[src/rtl/bram_loader.sv]
// Byte-stream to 16-bit RAM port-A loader: packs byte pairs high byte first and writes WORD_COUNT words from START_ADDR.
// Latency: one write cycle after the low byte is accepted (plus RD/CMP readback when BRAM_LOADER_VERIFY_EN is defined).
// Backpressure: in_ready is high only while waiting for a byte; a stalled stream parks the loader in HI/LO until reset.
module bram_loader #(
    parameter int ADDR_WIDTH = 10,
    parameter int START_ADDR = 0,
    parameter int WORD_COUNT = 1024
) (
    input  logic                  clk,
    input  logic                  rst,
    input  logic                  start,
    input  logic [7:0]            in_data,
    input  logic                  in_valid,
    output logic                  in_ready,
    output logic [ADDR_WIDTH-1:0] addr_a,
    output logic [15:0]           data_a,
    output logic                  we_a,
    input  logic [15:0]           q_a,
    output logic                  busy,
    output logic                  done,
    output logic                  err
);

    localparam int CW = ADDR_WIDTH + 1;
    localparam logic [ADDR_WIDTH-1:0] FIRST_ADDR = ADDR_WIDTH'(START_ADDR);
    localparam logic [CW-1:0]         LAST_IDX   = CW'(WORD_COUNT - 1);

    typedef enum logic [2:0] {
        S_IDLE,
        S_HI,
        S_LO,
        S_WRITE,
        S_DONE
`ifdef BRAM_LOADER_VERIFY_EN
        , S_RD,
        S_CMP
`endif
    } state_t;

    state_t          state, state_n;
    logic [7:0]      hi_byte;
    logic [CW-1:0]   count;
    logic            last;

    assign last = (count == LAST_IDX);

    always_comb begin
        state_n  = state;
        in_ready = 1'b0;
        we_a     = 1'b0;
        busy     = 1'b0;
        done     = 1'b0;
        case (state)
            S_IDLE: begin
                if (start) state_n = S_HI;
            end
            S_HI: begin
                in_ready = 1'b1;
                busy     = 1'b1;
                if (in_valid) state_n = S_LO;
            end
            S_LO: begin
                in_ready = 1'b1;
                busy     = 1'b1;
                if (in_valid) state_n = S_WRITE;
            end
            S_WRITE: begin
                we_a = 1'b1;
                busy = 1'b1;
`ifdef BRAM_LOADER_VERIFY_EN
                state_n = S_RD;
`else
                state_n = last ? S_DONE : S_HI;
`endif
            end
            S_DONE: begin
                done = 1'b1;
                if (start) state_n = S_HI;
            end
`ifdef BRAM_LOADER_VERIFY_EN
            S_RD: begin
                busy    = 1'b1;
                state_n = S_CMP;
            end
            S_CMP: begin
                busy    = 1'b1;
                state_n = last ? S_DONE : S_HI;
            end
`endif
            default: state_n = S_IDLE;
        endcase
    end

    always_ff @(posedge clk or negedge rst) begin
        if (!rst) begin
            state   <= S_IDLE;
            addr_a  <= FIRST_ADDR;
            data_a  <= 16'h0000;
            hi_byte <= 8'h00;
            count   <= '0;
        end else begin
            state <= state_n;
            case (state)
                S_IDLE, S_DONE: begin
                    if (start) begin
                        addr_a <= FIRST_ADDR;
                        count  <= '0;
                    end
                end
                S_HI: begin
                    if (in_valid) hi_byte <= in_data;
                end
                S_LO: begin
                    if (in_valid) data_a <= {hi_byte, in_data};
                end
`ifdef BRAM_LOADER_VERIFY_EN
                S_CMP: begin
                    if (!last) begin
                        addr_a <= addr_a + 1'b1;
                        count  <= count + 1'b1;
                    end
                end
`else
                S_WRITE: begin
                    // address wraps naturally at 2**ADDR_WIDTH
                    if (!last) begin
                        addr_a <= addr_a + 1'b1;
                        count  <= count + 1'b1;
                    end
                end
`endif
                default: ;
            endcase
        end
    end

`ifdef BRAM_LOADER_VERIFY_EN
    always_ff @(posedge clk or negedge rst) begin
        if (!rst) begin
            err <= 1'b0;
        end else if ((state == S_IDLE || state == S_DONE) && start) begin
            err <= 1'b0;
        end else if (state == S_CMP && q_a != data_a) begin
            err <= 1'b1;
        end
    end
`else
    logic unused_q;
    assign unused_q = ^q_a;
    assign err      = 1'b0;
`endif

endmodule

[config.mk]
export PLATFORM = asap7
export DESIGN_NAME = bram_loader
export DESIGN_NICKNAME = d
export VERILOG_FILES = /design/src/rtl/bram_loader.sv
export SDC_FILE = /design/constraint.sdc
export NUM_CORES = 1
export LEC_CHECK = 0
export ABC_AREA = 1
export CORE_UTILIZATION = 35
export CORNER = WC
export CTS_BUF_LIST = BUFx2_ASAP7_75t_R
export DETAILED_ROUTE_END_ITERATION = 7
export DONT_BUFFER_PORTS = 1
export PLACE_DENSITY = 0.56
export SETUP_SLACK_MARGIN = 50.0
export SYNTH_ARGS = -nofsm -noshare
export SYNTH_HDL_FRONTEND = slang
export SYNTH_SLANG_ARGS = --single-unit
[constraint.sdc]
# times in ps, capacitances in fF
create_clock -name clk -period 410 [get_ports clk]
set_input_delay 41 -clock clk [delete_from_list [all_inputs] [get_ports clk]]
set_output_delay 41 -clock clk [all_outputs]
set_load 3 [all_outputs]
==> results of run 1 <==
[through the flow]
step	TNS (ps)	cells	setup WS (ps)	area, µm²
after floorplan	-299	334	-30.5	42.6
after global placement	-77.1	425	-18.5	45.4
after detailed placement	-119	425	-26.3	45.4
after CTS	-10.2	498	-10.2	53.2
after global routing	-290	510	-19.9	55.2
final	-12.1	510	-4.24	55.2
[layout make-up]
type / count / area [µm²] / share of cell area (%)
Tie cell: 49 / 2.14 / 3.88
Clock inverter: 3 / 0.233 / 0.422
Clock buffer: 5 / 0.365 / 0.660
Multi-Input combinational cell: 182 / 20.7 / 37.5
Sequential cell: 48 / 18.2 / 32.9
Inverter: 47 / 2.27 / 4.12
Tap cell: 78 / 2.27 / 4.12
Timing Repair Buffer: 98 / 9.01 / 16.3
[cells by family after synthesis]
family,count (synthesis),share of synthesized area [%]
and+or+nand+nor,122,31.2
AOI/OAI and AO/OA,57,14.8
buffers and inverters,55,7.43
DFF,48,45.2
xor gates and xnor gates,3,1.20
other,2,0.217
[worst max-delay path by stage]
stage,from,end,cells past startpoint
after floorplan,state[1]$_DFFE_PN0P_,addr_a[4]$_DFFE_PN0P_,9
after global placement,state[1]$_DFFE_PN0P_,addr_a[0]$_DFFE_PN0P_,8
after detailed placement,state[1]$_DFFE_PN0P_,addr_a[0]$_DFFE_PN0P_,8
after CTS,state[2]$_DFFE_PN0P_,in_ready,5
after global routing,state[2]$_DFFE_PN0P_,in_ready,5
final,state[1]$_DFFE_PN0P_,data_a[1]$_DFFE_PN0P_,8
[metal layers]
layer	global-route usage [%]	part of all wire (%)	up-vias
M2	13.6	40	1608
M6	0	0	0
M7	0	0	-
M4	2.32	8.6	22
M5	1.29	2.2	0
M3	12.1	50	106
M1	-	-	1118
[critical path, cell delays in order (launching register included)]
cell and delay (ps):
DFFASRHQNx1 127, INVx4 23, NAND2x2 18, BUFx6f 31, BUFx6f 24, OR3x2 68
BUFx6f 43, NAND2x1 19, OA21x2 34
[sequential cells by signal, indices dropped and copies added (netlist names)]
name / flops
hi_byte: 8
count: 11
addr_a: 10
data_a: 16
state: 3
[Yosys cell counts]
master	n	share of area, %
XOR2x2	3	1.2
AND2x2	5	1.1
BUFx2	6	1.1
DFFASRHQNx1	48	45
BUFx4f	1	0.29
OR4x2	1	0.29
AOI21x1	9	2.6
AO21x1	16	3.5
NAND2x1	44	9.6
OA21x2	17	4.3
NOR2x1	29	6.3
OR2x2	1	0.22
INVx4	1	0.22
AND3x1	7	1.5
NOR2x2	3	1.1
TIELOx1	1	0.11
INVx2	5	0.72
NAND2x2	23	8.3
INVx1	41	4.5
NAND3x1	2	0.80
TIEHIx1	1	0.11
AND4x2	1	0.29
BUFx12f	1	0.65
OR3x1	4	0.87
OAI21x1	15	4.3
NOR3x1	2	0.80
[what timing repair did]
item                                    CTS  global route
setup buffers                            32             7
pin swaps                                19            18
endpoints found under the hold margin    68             9
endpoints found under the setup margin   51            51
gates cloned                              4             0
hold buffers                             29             5
[where the power goes]
part | internal, W | leakage (nW) | switching, W | total [W]
Combinational | 0.000163 | 467 | 0.000193 | 0.000356
Clock | 0.0000128 | 8.25 | 0.0000371 | 0.0000499
Sequential | 0.000159 | 109 | 0.0000344 | 0.000193
Total | 0.000334 | 585 | 0.000264 | 0.000599
==> out/results.txt, run 1 <==
Chip width = 12.7 µm
Worst-case clock buffer depth = 2
Run status = finished, violations left
CTS H-Tree Depth = 2
Worst Setup Path Type = reg2reg
Routed WL = 779 µm
CTS tree = done
Vias in the first global route = 2652
R2R Path Start = state[1]$_DFFE_PN0P_
Cell Area, Synth = 40.2 µm²
Ant diodes = 0
Clock transition at path regs = 73 ps
Leading cell type in the layout, fill and taps excluded = BUFx2
Hold Fails Final Rpt = 0
Commonest cells after routing, fill and taps aside = BUFx2 (69), DFFASRHQNx1 (48), TIEHIx1 (48), NAND2x2 (42), INVx1 (40)
Cell variety after synth = 26
Crit. End Element = flip-flop
CTS sink count = 48
Critical path required time = 473 ps
Register area share after synthesis = 45.2%
Num CTS Buffers = 5
Starting Density = 35.7%
Fin crit period = 414 ps
Final worst slack = -4.24 ps
HPWL Detailed = 500 µm
Final Util = 49.1%
Pwr dens = 10800 nW/µm²
GRT Overall Usage = 5.97%
Leakage Power = 585 nW
CP arrival = 477 ps
Failing checks = negative setup slack
Setup violators final = 5
Number of I/O pins = 59
Area of the core = 113 µm²
Worst hold path type = in2async
Share of cells above drive strength 1 = 45.1%
Max-slew headroom = 62.8%
1st-pass router iterations = 2
Fin crit share = 101%
Reg2Reg Depth = 8
Area grow syn2layout = 37.3%
WL/cell = 1.53 µm
Clk_skew = 9.92 ps
Worst Max-Slew Pin Slew = 119 ps
Fmax = 2410 MHz
Tot Pwr = 0.000599 W
RSZ-0062 raised after global routing = yes
GR Overflow Total = 0
Synth warn = 1
Initial drt markers = 41
Worst-path fanout max = 5
Latest clock arrival within the worst-skew pair = 87 ps
Post-Synthesis Cells = 287
Full die area = 162 µm²
Routed wl M4 = 67 µm
Total Nets Final = 459
Port buffer count = 0
Final estimated routing congestion in global placement = 0.496
First-pass GRT wire length = 1280 µm
CTS root buf = BUFx2
WL M3 = 386 µm
Max capacitance violation total = 0
Site Rows = 39
Startpoint types = flip-flop
Post-DRT Antenna Nets = 0
Synth Area per Inst = 0.140 µm²
Worst reg2reg endpoint = data_a[1]$_DFFE_PN0P_
Fillers = 592
FF+latch count, synth = 48
DR vias/cell = 5.60
DR DRC count = 0
M2 wire length = 308 µm
Slew Viols, Final = 0
Via count = 2854
Die Ht = 12.7 µm
Hold WS = 0.546 ps
Max VDD drop = 0.00408 V
Reg2Reg Setup Slack = -4 ps
Largest net degree at the start of global routing = 49
No activity file was read; power rests on OpenSTA's default activity.
==> inputs of run 2 (changes only) <==
--- a/config.mk
+++ b/config.mk
@@ -11,7 +11,7 @@
 export CTS_BUF_LIST = BUFx2_ASAP7_75t_R
 export DETAILED_ROUTE_END_ITERATION = 7
 export DONT_BUFFER_PORTS = 1
-export PLACE_DENSITY = 0.56
+export PLACE_DENSITY = 0.53
 export SETUP_SLACK_MARGIN = 50.0
 export SYNTH_ARGS = -nofsm -noshare
 export SYNTH_HDL_FRONTEND = slang
==> constraint.sdc (replaced) <==
# times in ps, capacitances in fF
create_clock -name clk -period 410 [get_ports clk]
set_input_delay 41 -clock clk [delete_from_list [all_inputs] [get_ports clk]]
set_output_delay 41 -clock clk [all_outputs]
set_load 10 [all_outputs]
==> out/results.txt, run 2 (synthesized netlist as in run 1, its figures left out) <==
Run status = complete, no violations (was finished, violations left)
Ant diodes = 0 (unchanged)
Worst Max-Slew Pin Slew = 160 ps (was 119 ps)
Share of cells above drive strength 1 = 46.4% (was 45.1%)
Crit. End Element = flip-flop (unchanged)
Fin crit share = 99.8% (was 101%)
Worst Setup Path Type = reg2reg (unchanged)
RSZ-0062 raised after global routing = yes (unchanged)
Num CTS Buffers = 5 (unchanged)
CP arrival = 472 ps (was 477 ps)
Worst-path fanout max = 8 (was 5)
Largest register FFs = 16 (unchanged)
Slew Viols, Final = 0 (unchanged)
Fin crit period = 409 ps (was 414 ps)
Starting Density = 35.7% (unchanged)
Hold WS = 19.7 ps (was 0.546 ps)
Max VDD drop = 0.00598 V (was 0.00408 V)
Fmax = 2440 MHz (was 2410 MHz)
GRT Overall Usage = 5.86% (was 5.97%)
Startpoint types = flip-flop (unchanged)
Hold Fails Final Rpt = 0 (unchanged)
Worst hold path type = in2async (unchanged)
Via count = 2870 (was 2854)
Sw Pwr = 0.000344 W (was 0.000264 W)
Chip width = 12.7 µm (unchanged)
Internal power = 0.000354 W (was 0.000334 W)
Critical path required time = 473 ps (about the same)
CTS root buf = BUFx2 (unchanged)
Sequential share of power = 27.3% (was 32.2%)
Commonest cells after routing, fill and taps aside = BUFx2 (78), DFFASRHQNx1 (48), TIEHIx1 (48), NAND2x2 (37), INVx1 (35) (was BUFx2 (69), DFFASRHQNx1 (48), TIEHIx1 (48), NAND2x2 (42), INVx1 (40))
Top Registers = data_a: 16 flops, count: 11 flops, addr_a: 10 flops (unchanged)
Leading cell type in the layout, fill and taps excluded = BUFx2 (unchanged)
Largest net degree at the start of global routing = 49 (unchanged)
First-pass GRT wire length = 1250 µm (was 1280 µm)
CTS sink count = 48 (unchanged)
CTS H-Tree Depth = 2 (unchanged)
Max-slew headroom = 49.9% (was 62.8%)
WL/cell = 1.52 µm (was 1.53 µm)
Pwr dens = 12400 nW/µm² (was 10800 nW/µm²)
Max capacitance violation total = 0 (unchanged)
DR vias/cell = 5.46 (was 5.60)
Area grow syn2layout = 40.2% (was 37.3%)
Leakage Power = 624 nW (was 585 nW)
Biggest register = data_a (unchanged)
Initial drt markers = 30 (was 41)
Placed cell area = 46.4 µm² (was 45.4 µm²)
Vias in the first global route = 2722 (was 2652)
Final cell count without fillers = 526 (was 510)
Latest clock arrival within the worst-skew pair = 91 ps (was 87 ps)
Routed WL = 798 µm (was 779 µm)
Full die area = 162 µm² (unchanged)
Final non-filler cell area = 56.4 µm² (was 55.2 µm²)
GR Overflow Total = 0 (unchanged)
CTS tree = done (unchanged)
Clock transition at path regs = 78 ps (was 73 ps)
Number of I/O pins = 59 (unchanged)
Clk_skew = 11.3 ps (was 9.92 ps)
Clock power share = 7.5% (was 8.3%)
Port buffer count = 0 (unchanged)
DR DRC count = 0 (unchanged)
HPWL Detailed = 487 µm (was 500 µm)
Die Ht = 12.7 µm (unchanged)
Area of the core = 113 µm² (unchanged)
1st-pass router iterations = 3 (was 2)
Worst-case clock buffer depth = 2 (unchanged)
Tot Pwr = 0.000698 W (was 0.000599 W)
Setup violators final = 0 (was 5)
Comb pwr share = 65.2% (was 59.5%)
Final estimated routing congestion in global placement = 0.532 (was 0.496)
Sw Ratio = 49.2% (was 44.1%)
Post-DRT Antenna Nets = 0 (unchanged)
Placed instance count = 436 (was 425)
Site Rows = 39 (unchanged)
Total Nets Final = 475 (was 459)
## run 2: final cells by class
| type | instances | area [µm²] |
|---|---|---|
| tie cells | 49 | 2.14 |
| repair buffers | 114 | 10.5 |
| well taps | 78 | 2.27 |
| clock inverters | 3 | 0.277 |
| inverters | 47 | 2.32 |
| fillers | 593 | 56.2 |
| flip-flops and latches | 48 | 18.2 |
| clock buffers | 5 | 0.365 |
| multi-input cells | 182 | 20.3 |
## run 2: per-layer routing
metal	global-route usage (%)	wire, µm	up-vias
M1	-	-	1150
M2	13.0	315	1590
M3	12.1	414	102
M4	1.93	46	28
M5	1.74	22	0
M6	0	0	0
M7	0	0	-
## run 2: power by group through the flow
| stage | registers (W) | clock network, W | logic, W |
|---|---|---|---|
| 2_1_floorplan | 0.000192 | 0 | 0.000309 |
| 3_3_place_gp | 0.000193 | 0 | 0.000351 |
| 3_5_place_dp | 0.000193 | 0 | 0.000352 |
| 4_1_cts | 0.000189 | 0.0000537 | 0.000416 |
| 5_1_grt | 0.000194 | 0.0000580 | 0.000472 |
| 6_report | 0.000191 | 0.0000524 | 0.000455 |
## run 2: what timing repair did
action | in CTS | in global routing
endpoints found under the hold margin | 69 | 4
cloned | 1 | 2
hold buffers | 32 | 3
setup buffers | 27 | 17
setup endpoints to repair | 56 | 60
pin swaps | 22 | 16
## run 2: per-stage QoR
| stage | TNS, ps | util, % | worst slack, ps |
|---|---|---|---|
| 6_report | 0 | 50.1 | 0.985 |
| 5_1_grt | -110 | 50.1 | -15.2 |
| 4_1_cts | 0 | 47.6 | 5.02 |
| 3_5_place_dp | -69.2 | 41.2 | -15.7 |
| 3_3_place_gp | -29.5 | 41.2 | -9.36 |
| 2_1_floorplan | -827 | - | -60.4 |
## run 2: worst paths after layout
path                                        start                endpoint  slack (ps)  cells after the start
hold / removal                                rst   data_a[1]$_DFFE_PN0P_          20                      4
setup / recovery             state[1]$_DFFE_PN0P_   data_a[7]$_DFFE_PN0P_           1                      7
min in group clk                         in_valid    state[0]$_DFFE_PN0P_          21                      4
max in group asynchronous                     rst    state[1]$_DFFE_PN0P_         340                      4
hold reg to reg            data_a[12]$_DFFE_PN0P_  data_a[12]$_DFFE_PN0P_         100                      2
setup reg to reg             state[1]$_DFFE_PN0P_   data_a[7]$_DFFE_PN0P_           1                      7
## run 2: worst max-delay path, stage by stage (launching register included)
cell,delay [ps]
DFFASRHQNx1,127
INVx4,24
NAND2x2,24
BUFx2,40
OR3x1,64
BUFx10,50
NAND2x1,18
OA21x2,35
